[config.mk]
export PLATFORM = asap7
export DESIGN_NAME = mem_arbiter
export DESIGN_NICKNAME = d
export VERILOG_FILES = /design/src/rtl/cpu_pkg.sv /design/src/rtl/burst_counter.sv /design/src/rtl/mem_arbiter.sv
export SDC_FILE = /design/constraint.sdc
export NUM_CORES = 1
export LEC_CHECK = 0
export BUFFER_PORTS_ARGS = -buffer_cell BUFx2_ASAP7_75t_R
export CAP_MARGIN = 0
export CORE_MARGIN = 1
export CORE_UTILIZATION = 25
export CORNER = TC
export CTS_CLUSTER_DIAMETER = 15
export DETAILED_ROUTE_END_ITERATION = 8
export SYNTH_ARGS = -nofsm -noshare
export SYNTH_HDL_FRONTEND = slang
export SYNTH_SLANG_ARGS = --single-unit
[constraint.sdc]
# times in ps, capacitances in fF
create_clock -name clk -period 330 [get_ports clk]
set_clock_uncertainty 20 [all_clocks]
set_input_delay 33 -clock clk [delete_from_list [all_inputs] [get_ports clk]]
set_output_delay 33 -clock clk [all_outputs]
set_load 5 [all_outputs]
[src/rtl/cpu_pkg.sv]
// Shared CPU definitions: arbiter state encoding and cache block geometry.
package cpu_pkg;

   typedef enum logic [1:0] {
      IDLE   = 2'b00,
      DFILL  = 2'b01,
      DWRITE = 2'b10,
      IFILL  = 2'b11
   } state_t;

   // 16-byte cache blocks: low address bits below this are the in-block offset.
   localparam int BLOCK_OFFSET_BITS = 4;

endpackage

[src/rtl/burst_counter.sv]
// Burst word counter: synchronous clear beats increment; tc flags the last word.
module burst_counter #(
   parameter int W    = 4,
   parameter int LAST = 7
) (
   input  logic         clk,
   input  logic         rst_n,
   input  logic         clr,
   input  logic         inc,
   output logic [W-1:0] count,
   output logic         tc
);

   always_ff @(posedge clk or negedge rst_n) begin
      if (!rst_n)   count <= '0;
      else if (clr) count <= '0;
      else if (inc) count <= count + W'(1);
   end

   assign tc = (count == W'(LAST));

endmodule

[src/rtl/mem_arbiter.sv]
// Single-port memory arbiter: D-fill > D-store > I-fill, burst fills steered to the
// requesting cache. Issue/return counters run independently so any fixed latency works.
module mem_arbiter
   import cpu_pkg::*;
#(
   parameter int ADDR_W      = 16,
   parameter int DATA_W      = 16,
   parameter int BLOCK_WORDS = 8
) (
   input  logic                           clk,
   input  logic                           rst_n,
   input  logic                           icache_miss,
   input  logic [ADDR_W-1:0]              icache_miss_addr,
   input  logic                           dcache_miss,
   input  logic [ADDR_W-1:0]              dcache_miss_addr,
   input  logic                           dwrite_req,
   input  logic [ADDR_W-1:0]              dwrite_addr,
   input  logic [DATA_W-1:0]              dwrite_data,
   output logic                           mem_en,
   output logic                           mem_wr,
   output logic [ADDR_W-1:0]              mem_addr,
   output logic [DATA_W-1:0]              mem_wdata,
   input  logic [DATA_W-1:0]              mem_rdata,
   input  logic                           mem_rvalid,
   output logic [DATA_W-1:0]              fill_data,
   output logic [$clog2(BLOCK_WORDS)-1:0] fill_word_idx,
   output logic                           i_fill_we,
   output logic                           d_fill_we,
   output logic                           i_fill_done,
   output logic                           d_fill_done,
   output logic                           dwrite_ack,
   output logic                           busy
);

   localparam int IDX_W = $clog2(BLOCK_WORDS);
   localparam int CNT_W = IDX_W + 1;
   localparam logic [ADDR_W-1:0] OFS_MASK = ADDR_W'((1 << BLOCK_OFFSET_BITS) - 1);

   state_t            state;
   logic [ADDR_W-1:0] base_q;
   logic [CNT_W-1:0]  issue_cnt, ret_cnt;
   logic              issue_tc, ret_tc;
   logic              fill_st, ret_fire, fill_last, cnt_clr;

   assign fill_st   = (state == DFILL) || (state == IFILL);
   assign ret_fire  = fill_st && mem_rvalid;
   assign fill_last = ret_fire && ret_tc;
   assign cnt_clr   = !fill_st || fill_last;

   // issue_cnt is the index of the read currently on the port
   burst_counter #(.W(CNT_W), .LAST(BLOCK_WORDS-1)) u_issue_cnt (
      .clk(clk), .rst_n(rst_n), .clr(cnt_clr), .inc(fill_st && !issue_tc),
      .count(issue_cnt), .tc(issue_tc)
   );

   burst_counter #(.W(CNT_W), .LAST(BLOCK_WORDS-1)) u_ret_cnt (
      .clk(clk), .rst_n(rst_n), .clr(cnt_clr), .inc(ret_fire),
      .count(ret_cnt), .tc(ret_tc)
   );

   always_ff @(posedge clk or negedge rst_n) begin
      if (!rst_n) begin
         state     <= IDLE;
         base_q    <= '0;
         mem_en    <= 1'b0;
         mem_wr    <= 1'b0;
         mem_addr  <= '0;
         mem_wdata <= '0;
         busy      <= 1'b0;
      end else begin
         case (state)
            IDLE: begin
               if (dcache_miss) begin
                  state    <= DFILL;
                  base_q   <= dcache_miss_addr & ~OFS_MASK;
                  mem_addr <= dcache_miss_addr & ~OFS_MASK;
                  mem_en   <= 1'b1;
                  mem_wr   <= 1'b0;
                  busy     <= 1'b1;
               end else if (dwrite_req) begin
                  state     <= DWRITE;
                  mem_addr  <= dwrite_addr;
                  mem_wdata <= dwrite_data;
                  mem_en    <= 1'b1;
                  mem_wr    <= 1'b1;
                  busy      <= 1'b1;
               end else if (icache_miss) begin
                  state    <= IFILL;
                  base_q   <= icache_miss_addr & ~OFS_MASK;
                  mem_addr <= icache_miss_addr & ~OFS_MASK;
                  mem_en   <= 1'b1;
                  mem_wr   <= 1'b0;
                  busy     <= 1'b1;
               end
            end
            DWRITE: begin
               state  <= IDLE;
               mem_en <= 1'b0;
               mem_wr <= 1'b0;
               busy   <= 1'b0;
            end
            default: begin
               // fill completes even if the requester dropped its miss
               if (fill_last) begin
                  state  <= IDLE;
                  mem_en <= 1'b0;
                  busy   <= 1'b0;
               end else begin
                  mem_en <= !issue_tc;
                  if (!issue_tc)
                     mem_addr <= base_q + ADDR_W'({issue_cnt + CNT_W'(1), 1'b0});
               end
            end
         endcase
      end
   end

   assign fill_data     = ret_fire ? mem_rdata : '0;
   assign fill_word_idx = ret_fire ? IDX_W'(ret_cnt) : '0;
   assign i_fill_we     = ret_fire && (state == IFILL);
   assign d_fill_we     = ret_fire && (state == DFILL);
   assign i_fill_done   = fill_last && (state == IFILL);
   assign d_fill_done   = fill_last && (state == DFILL);
   assign dwrite_ack    = (state == DWRITE);

endmodule

==> impl_results.md, run 1 <==
* Combinational power share at 57.6%
* Sequential element share of the synthesized area at 41.8%
* Commonest non-fill, non-tap cell in the layout: BUFx2
* Clock power frac at 11.2%
* CP startpoint: u_ret_cnt.count[2]$_DFFE_PN0P_
* Tmin final at 316 ps
* Vias per cell at 5.69
* CORE AREA at 201 um^2
* Area grow syn2layout at 42.6%
* Total track usage at 6.07%
* Worst path depth at 4
* Worst reg2reg path depth at 7
* Avg Synthesized Cell Area at 0.134 um^2
* CTS max path bufs at 2
* CTS Buf Count at 9
* CTS H-tree depth at 3
* CP endpoint kind: primary output
* Share of layout cells above drive strength 1 at 49.3%
* DRT Pass-1 Iters at 4
* IO Pins at 145
* Req. time, crit path at 277 ps
* DRT antenna net count at 0
* Internal at 0.777 mW
* Post-synth top area share at 41.8%
* Seq cells post-synth at 57
* Die Wd at 16.4 um
* Cells after Synth at 385
* Hold Fails Final Rpt at 0
* Max stage delay on crit path at 75 ps
* Largest net degree at the start of global routing at 58
* Clk Latency, worst-skew pair at 62 ps
* Initial detailed-routing violation count at 82
* Row Count at 52
* Achievable Freq at 3.17 GHz
* RR Startpoint: state[0]$_DFFE_PN0P_
* Wire per inst at 1.72 um
* DR DRC count at 0
* Placed Cells at 676
* Worst Path Buf+Inv at 1
* Worst-path fanout max at 6
* HP Class: in2async
* Sequential power share at 31.2%
* Die Area at 268 um^2
* Clock-pin slew on the worst setup and hold paths at 20 ps
* Worst-Margin Slew at 135 ps
* Final count of pins violating max slew at 0
* Top post-synthesis cells by area: DFFASRHQNx1 (42%), NAND2x1 (6.1%), OA211x2 (5.4%)
* CTS sink count at 57
* Fraction of power spent switching nets at 42.1%
* Total number of vias at 4331
* Ys Warns at 1
* First-pass GRT wire length at 2080 um
* Data arrival, critical path at 263 ps
* Initial Util at 25.7%
* Critical path's slowest cell: DFFASRHQNx1
* Pleak at 53.1 nW
* Setup ws final at 14.5 ps
* Worst Setup Start Kind: flip-flop
* Pre-CTS setup slack at 15.5 ps
* Power per standard cell area at 18200 mW/mm^2
* CTS tree: done
* Layout Nets at 740
* Peak supply drop at 3.55 mV
* Ant. Diodes at 0
* DRT Wirelength at 1310 um
* Commonest non-fill, non-tap cells in the layout: BUFx2 (205), DFFASRHQNx1 (57), TIEHIx1 (57)
* Status: completed
* Top delay family on crit path: simple AND/OR/NAND/NOR gates
* Slew margin rel. at 57.7%
* Crit-path cells: NOR3x1, AND4x2, AND2x2, BUFx2
* Chip height at 16.4 um
* Setup_tns at 0 ps
* Post-DP HPWL at 1000 um
* Vias in the first global route at 4278
* Dominant cell type by area after synthesis: DFFASRHQNx1
* Final setup fails at 0
* WS Path Type: reg2out
* Grt ovf at 0
* Final instance count without filler cells at 761
* Maximum Capacitance Violations at 0
* Switching power at 0.564 mW
* Final worst-path cycle share at 95.6%
* Gpl congestion at 0.560
* Yosys cell types at 36
* RSZ-0062 raised after global routing: no
* CTS root buf: BUFx4
* Cell area after synthesis at 51.7 um^2
* I/O Buffers at 136
[through the flow]
stage               power (mW)  hold slack (ps)  cell area, um^2  util, %
finish                    1.34             1.69             73.7     36.7
global route              1.40           0.0272             73.7     36.7
CTS                       1.35            0.360             73.3     36.5
detailed placement        1.18             36.9             66.8     33.3
global placement          1.17             36.5             66.8     33.3
floorplan                 1.00            -8.16             54.1        -
[power by group through the flow]
stage	Combinational [mW]	Sequential, mW	Clock (mW)
3_3_place_gp	0.743	0.427	0
6_report	0.773	0.418	0.150
5_1_grt	0.811	0.425	0.162
2_1_floorplan	0.582	0.420	0
4_1_cts	0.774	0.420	0.155
3_5_place_dp	0.749	0.428	0
[cell usage after synthesis]
cell type,number
DFFASRHQNx1,57
INVx1,52
NAND2x1,36
NOR2x1,28
AO21x1,26
AND3x1,24
OA211x2,24
OA21x2,24
AOI21x1,18
BUFx2,16
OR3x1,13
AND2x2,11
BUFx3,6
OAI21x1,6
OR2x2,5
OA22x2,4
XNOR2x2,4
AO221x1,3
BUFx4f,3
OR5x1,3
XOR2x2,3
AO32x1,2
AOI211x1,2
AOI22x1,2
BUFx6f,2
AND4x2,1
AO211x2,1
AO22x1,1
INVx3,1
NOR3x1,1
OA31x2,1
OAI22x1,1
OR4x1,1
OR4x2,1
TIEHIx1,1
XNOR2x1,1
[state kept, by name, summed over array words and instances, names as in the netlist]
name,count
mem_addr,16
mem_wdata,16
base_q,12
u_issue_cnt.count,4
u_ret_cnt.count,4
state,2
busy,1
mem_en,1
mem_wr,1
[timing repair]
action                     4_1_cts  5_1_grt
hold buffers                    67        1
setup buffers                    1        1
gates resized for setup          0        3
gates cloned                     0        1
setup endpoints to repair       20        2
hold endpoints to repair        91        1
[area by class of cell]
cell class | count | area, um^2
Clock buffer | 12 | 1.37
Clock inverter | 2 | 0.160
Fill cell | 973 | 127
Inverter | 53 | 2.35
Multi-Input combinational cell | 247 | 25.3
Sequential cell | 57 | 21.6
Tap cell | 104 | 3.03
Tie cell | 57 | 2.49
Timing Repair Buffer | 229 | 17.3
[path summary, 6_finish.rpt]
check,to,slack [ps]
setup / recovery,i_fill_done,14
hold / removal,mem_wdata[10]$_DFFE_PN0P_,2
setup reg to reg,mem_addr[0]$_DFFE_PN0P_,17
hold reg to reg,mem_addr[10]$_DFFE_PN0P_,37
max in group asynchronous,mem_wdata[7]$_DFFE_PN0P_,229
min in group clk,mem_wdata[1]$_DFFE_PN0P_,5
[worst reg2reg max path, delay by kind of cell (launching register included)]
family / cells / stage delay [ps]
simple gates: 2 / 67
compound gates: 1 / 28
flops: 1 / 69
buf+inv: 4 / 112
[logic make-up after synthesis]
family                    count (synthesis)  synth area share [%]
DFF                                      57                  41.8
buffers and inverters                    80                  9.06
AOI/OAI and AO/OA                       115                  25.1
other                                     1                0.0847
and+or+nand+nor                         124                  21.5
xor gates and xnor gates                  8                  2.51
[routing by layer]
layer | global-route usage (%) | wire length [um]
M7 | 0 | 0
M6 | 0 | 0
M5 | 1.61 | 45
M3 | 11.4 | 591
M4 | 3.47 | 149
M2 | 13.3 | 520
(Power assumes the default switching activity.)
==> inputs of run 2 (changes only) <==
--- a/config.mk
+++ b/config.mk
@@ -12,6 +12,7 @@
 export CORNER = TC
 export CTS_CLUSTER_DIAMETER = 15
 export DETAILED_ROUTE_END_ITERATION = 8
+export SETUP_SLACK_MARGIN = 50.0
 export SYNTH_ARGS = -nofsm -noshare
 export SYNTH_HDL_FRONTEND = slang
 export SYNTH_SLANG_ARGS = --single-unit
==> run 2 against run 1 <==
Against the previous run:
- sequential power about the same
- power is 10% higher
- non-clock buffer count up 38
- hold slack improved by 0.62 ps
- wire length is 9.9% higher
==> impl_results.md, run 2 (synthesis results as in run 1) <==
* Commonest non-fill, non-tap cells in the layout: BUFx2 (189), DFFASRHQNx1 (57), TIEHIx1 (57)
* Largest net degree at the start of global routing at 58
* Clk Latency, worst-skew pair at 63 ps
* Slew margin rel. at 63.7%
* Setup_tns at 0 ps
* CTS max path bufs at 2
* Final count of pins violating max slew at 0
* Crit Reg-Reg Endpoint: mem_addr[9]$_DFFE_PN0P_
* Die Area at 268 um^2
* CTS Buf Count at 9
* Final setup fails at 0
* Tmin final at 293 ps
* Area grow syn2layout at 54.7%
* Grt ovf at 0
* CP endpoint kind: primary output
* Top delay family on crit path: flip-flops
* R2R setup slack at 39 ps
* CTS H-tree depth at 3
* Critical path's slowest cell: DFFASRHQNx1
* Tot Pwr at 1.48 mW
* Total number of vias at 4744
* Worst Setup Start Kind: flip-flop
* Crit-path cells: INVx3, BUFx12f, NAND2x2, NOR2x1, BUFx2
* Maximum Capacitance Violations at 0
* I/O Buffers at 136
* Worst-path fanout max at 24
* Total track usage at 6.54%
* RR Startpoint: u_issue_cnt.count[0]$_DFFE_PN0P_
* Worst reg2reg path depth at 5
* Die Wd at 16.4 um
* Max stage delay on crit path at 69 ps
* Ant. Diodes at 0
* CP startpoint: state[0]$_DFFE_PN0P_
* Worst Path Buf+Inv at 3
* CORE AREA at 201 um^2
* CTS sink count at 57
* Initial Util at 25.7%
* Commonest non-fill, non-tap cell in the layout: BUFx2
* RSZ-0062 raised after global routing: yes
* Chip height at 16.4 um
* Worst setup endpoint: fill_word_idx[1]
* WS Path Type: reg2out
* Vias per cell at 5.91
* Largest registers: mem_addr: 16 flops, mem_wdata: 16 flops, base_q: 12 flops
* Gpl congestion at 0.548
* Pleak at 64.2 nW
* Worst-Margin Slew at 116 ps
* Peak supply drop at 3.51 mV
* DRT Pass-1 Iters at 3
* DRT Wirelength at 1440 um
* Initial detailed-routing violation count at 52
* Post-DP HPWL at 1010 um
* Wire per inst at 1.79 um
* HP Class: in2async
* Worst path depth at 5
* Power per standard cell area at 18500 mW/mm^2
* CTS tree: done
* DRT antenna net count at 0
* First-pass GRT wire length at 2240 um
* IO Pins at 145
* DR DRC count at 0
* Final worst-path cycle share at 88.8%
* Status: completed
* Achievable Freq at 3.41 GHz
* Hold Fails Final Rpt at 0
* Req. time, crit path at 277 ps
* Share of layout cells above drive strength 1 at 53.5%
* Data arrival, critical path at 240 ps
* CTS root buf: BUFx4
* Vias in the first global route at 4601
* Layout Nets at 780
* Clock-pin slew on the worst setup and hold paths at 22 ps
* Row Count at 52
run 2: cell count changes in the layout (fill, tap and decap cells not counted), moves of 2 or more:
cell / before / now
AND2x4: 0 / 5
BUFx3: 21 / 55
BUFx6f: 2 / 19
BUFx12f: 0 / 3
NAND2x1: 36 / 33
BUFx2: 205 / 189
INVx4: 1 / 3
NOR2x1: 28 / 26
NOR2x2: 0 / 2
NAND2x2: 0 / 3
AND2x2: 11 / 7
run 2: worst min-delay path by stage:
stage | startpoint | end | slack [ps] | depth (start not counted)
finish | rst_n | mem_wdata[12]$_DFFE_PN0P_ | 2 | 4
global route | dwrite_data[9] | mem_wdata[9]$_DFFE_PN0P_ | 0.2 | 4
CTS | dcache_miss_addr[12] | base_q[12]$_DFFE_PN0P_ | 0.09 | 5
detailed placement | mem_addr[10]$_DFFE_PN0P_ | mem_addr[10]$_DFFE_PN0P_ | 38 | 1
global placement | mem_addr[6]$_DFFE_PN0P_ | mem_addr[6]$_DFFE_PN0P_ | 37 | 1
floorplan | rst_n | base_q[10]$_DFFE_PN0P_ | -8 | 0
run 2: cell type report:
cell class / count / area (um^2)
flip-flops and latches: 57 / 21.6
clock buffers: 11 / 1.33
well taps: 104 / 3.03
multi-input cells: 249 / 26.4
tie cells: 57 / 2.49
fillers: 1006 / 121
repair buffers: 267 / 22.3
clock inverters: 5 / 0.437
inverters: 53 / 2.36
run 2: tightest hold or removal path: cells and delay by family:
kind     cells  cell delay (ps)
buf+inv      4               81
run 2: repair_timing:
item,in CTS,in global routing
setup buffers,22,7
hold endpoints to repair,91,5
gates resized for setup,59,13
pin swaps,17,10
endpoints found under the setup margin,56,63
hold buffers,71,5
gates cloned,3,3
run 2: through the flow:
step | cell area (um^2) | setup WS (ps) | util (%) | cells | hold WS, ps
3_5_place_dp | 66.9 | 24.2 | 33.3 | 676 | 37.8
3_3_place_gp | 66.9 | 28.5 | 33.3 | 676 | 37.4
2_1_floorplan | 54.2 | 42.0 | - | 441 | -8.16
5_1_grt | 79.9 | 28.7 | 39.8 | 803 | 0.180
6_report | 79.9 | 37.0 | 39.8 | 803 | 2.32
4_1_cts | 77.9 | 35.3 | 38.8 | 788 | 0.0868
run 2: power by group:
part	total, mW	internal [mW]	switching (mW)
combinational	0.893	0.441	0.452
sequential	0.415	0.343	0.0720
clock	0.167	0.0814	0.0859
total	1.48	0.866	0.610
run 2: routing by layer:
metal | vias to the layer above | global-route usage (%) | wire length, um
M6 | 0 | 0 | 0
M4 | 61 | 3.26 | 159
M3 | 292 | 12.8 | 683
M7 | - | 0 | 0
M5 | 0 | 1.85 | 47
M1 | 1854 | - | -
M2 | 2537 | 14.1 | 546
==> inputs of run 3 (changes only) <==
--- a/config.mk
+++ b/config.mk
@@ -5,6 +5,7 @@
 export SDC_FILE = /design/constraint.sdc
 export NUM_CORES = 1
 export LEC_CHECK = 0
+export ABC_AREA = 1
 export BUFFER_PORTS_ARGS = -buffer_cell BUFx2_ASAP7_75t_R
 export CAP_MARGIN = 0
 export CORE_MARGIN = 1
==> run 3 against run 2 <==
Against the previous run:
- area after synthesis grew 2.4%
- non-clock buffer count shrank 46
- register-to-register slack lost 9 ps
- combinational power grew 4.4%
- critical endpoint is now d_fill_done
- largest cell class unchanged
- synthesized cell count grew 5.5%
- sequential cell count is the same
- wire length shrank 1.5%
- final area shrank 2.5%
- die area grew 2.1%
==> impl_results.md, run 3 <==
* Data arrival, critical path at 253 ps
* CTS root buf: BUFx4
* CP endpoint kind: primary output
* Worst-Margin Slew at 143 ps
* Dominant cell type by area after synthesis: DFFASRHQNx1
* Largest net degree at the start of global routing at 30
* Row Count at 53
* Commonest non-fill, non-tap cells in the layout: BUFx2 (161), INVx1 (64), DFFASRHQNx1 (57), TIEHIx1 (57), BUFx3 (50)
* Main flop type after synthesis: DFFASRHQNx1
* Die Area at 274 um^2
* M3 routed WL at 662 um
* Achievable Freq at 3.27 GHz
* Fillers at 1046
* Ant. Diodes at 0
* Wire per inst at 1.80 um
* CTS H-tree depth at 3
* DRT antenna net count at 0
* Most frequent cell after synthesis: INVx1
* WS Path Type: reg2out
* HP Class: in2reg
* M2 WL at 531 um
* Avg Synthesized Cell Area at 0.130 um^2
* First-pass GRT wire length at 2200 um
* Tmin final at 306 ps
* I/O Buffers at 136
* Post-route cell area at 77.9 um^2
* Top cells by count, synth: INVx1 (64), DFFASRHQNx1 (57), AO21x1 (49)
* CTS max path bufs at 2
* Vias in the first global route at 4330
* Final setup fails at 0
* Post-synth top area share at 40.8%
* CTS sink count at 57
* Final count of pins violating max slew at 0
* Top post-synthesis cells by area: DFFASRHQNx1 (41%), AO21x1 (8.1%), AND3x1 (6.6%)
* Commonest non-fill, non-tap cell in the layout: BUFx2
* CTS tree: done
* Grt ovf at 0
* Sequential element share of the synthesized area at 40.8%
* Area of the multi-input gates at 27.5 um^2
* Reg area at 21.6 um^2
* Power per standard cell area at 19300 mW/mm^2
* Gpl congestion at 0.537
* Cell area after synthesis at 52.9 um^2
* DRT Wirelength at 1410 um
* Die Wd at 16.5 um
* Seq cells post-synth at 57
* Vias per cell at 5.80
* Post-DP HPWL at 1030 um
* Clock-pin slew on the worst setup and hold paths at 21 ps
* Peak supply drop at 4.35 mV
* Ys Warns at 1
* Hold Fails Final Rpt at 0
* Pleak at 61.4 nW
* Clk Latency, worst-skew pair at 62 ps
* Status: completed
* IO Pins at 145
* Total track usage at 6.33%
* DRT Pass-1 Iters at 3
* Yosys cell types at 35
* Total number of vias at 4555
* Layout Nets at 761
* Initial Util at 25.5%
* Setup_tns at 0 ps
* Share of layout cells above drive strength 1 at 49.0%
* Async S/R FF share, synth at 100%
* Area grow syn2layout at 47.2%
* Initial detailed-routing violation count at 92
* Req. time, crit path at 277 ps
* Worst-path fanout max at 3
* Worst Setup Start Kind: flip-flop
* CTS Buf Count at 9
* DR DRC count at 0
* RSZ-0062 raised after global routing: yes
* CORE AREA at 207 um^2
* WL M4 at 125 um
* Final worst-path cycle share at 92.8%
* Slew margin rel. at 55.3%
* Maximum Capacitance Violations at 0
* Cells after Synth at 406
* Chip height at 16.5 um
* Largest registers: mem_addr: 16 flops, mem_wdata: 16 flops, base_q: 12 flops
* Area post-placement at 68.2 um^2
run 3: cell count changes after synthesis, moves of 6 or more:
cell | previous run | this run
AND2x2 | 11 | 33
OR3x1 | 13 | 6
OAI21x1 | 6 | 16
INVx1 | 52 | 64
AO21x1 | 26 | 49
OA211x2 | 24 | 1
OA21x2 | 24 | 18
AND3x1 | 24 | 40
NAND2x1 | 36 | 16
run 3: worst paths after layout:
path                                                       start                       end  slack [ps]  cells past startpoint
worst max-delay path                        state[0]$_DFFE_PN0P_               d_fill_done          24                      6
worst min-delay path                         dcache_miss_addr[7]     base_q[7]$_DFFE_PN0P_           4                      4
worst max register to register  u_issue_cnt.count[1]$_DFFE_PN0P_  mem_addr[13]$_DFFE_PN0P_          30                      9
worst min register to register           mem_addr[5]$_DFFE_PN0P_   mem_addr[5]$_DFFE_PN0P_          38                      1
max in group asynchronous                                  rst_n    base_q[15]$_DFFE_PN0P_         216                      5
min in group asynchronous                                  rst_n        mem_wr$_DFFE_PN0P_          10                      5
run 3: what timing repair did:
action / 4_1_cts / 5_1_grt
setup buffers: 16 / 4
gates cloned: 3 / 0
hold buffers: 45 / 0
resized for setup: 53 / 10
hold endpoints to repair: 53 / 0
pin swaps: 7 / 13
setup endpoints to repair: 54 / 62
run 3: cell type report:
type                            instances  area share, %
Multi-Input combinational cell        259           35.3
Sequential cell                        57           27.7
Timing Repair Buffer                  221           23.2
Inverter                               69           4.08
Tap cell                              106           3.97
Tie cell                               57           3.20
Clock buffer                           15           2.21
Timing Repair inverter                  1          0.112
Clock inverter                          1         0.0936
run 3: critical path, cell delays in order, from the launching register on:
cell,delay [ps]
DFFASRHQNx1,62
BUFx3,27
INVx5,8
AND3x4,27
AND3x4,28
AND2x4,20
BUFx6f,18
run 3: cell families after synthesis:
group,after synthesis,share of synthesized area [%]
simple gates,138,24.9
buf+inv,89,9.67
xor+xnor,3,0.910
other cells,1,0.0827
flops,57,40.8
compound gates,118,23.6
run 3: report_power, final:
part	total (mW)	switching (mW)	leakage, nW	internal, mW
Combinational	0.932	0.533	49.6	0.399
Clock	0.172	0.0775	2.21	0.0941
Sequential	0.400	0.0617	9.60	0.338
Total	1.50	0.672	61.4	0.831
run 3: per-stage QoR:
stage	instances	total power [mW]	hold WS, ps	worst slack (ps)	util (%)
after floorplan	462	1.07	-8.16	39.8	-
after global placement	702	1.21	38.4	5.80	32.9
after detailed placement	702	1.21	38.7	4.69	32.9
after CTS	782	1.50	2.12	21.2	37.1
after global routing	786	1.56	0.701	13.9	37.6
final	786	1.50	4.42	23.9	37.6
run 3: routing by layer:
| metal | share of wire (%) | GRT usage [%] |
|---|---|---|
| M7 | 0 | 0 |
| M6 | 0 | 0 |
| M5 | 6.6 | 3.01 |
| M4 | 8.8 | 2.48 |
| M3 | 47 | 12.0 |
| M2 | 38 | 13.6 |
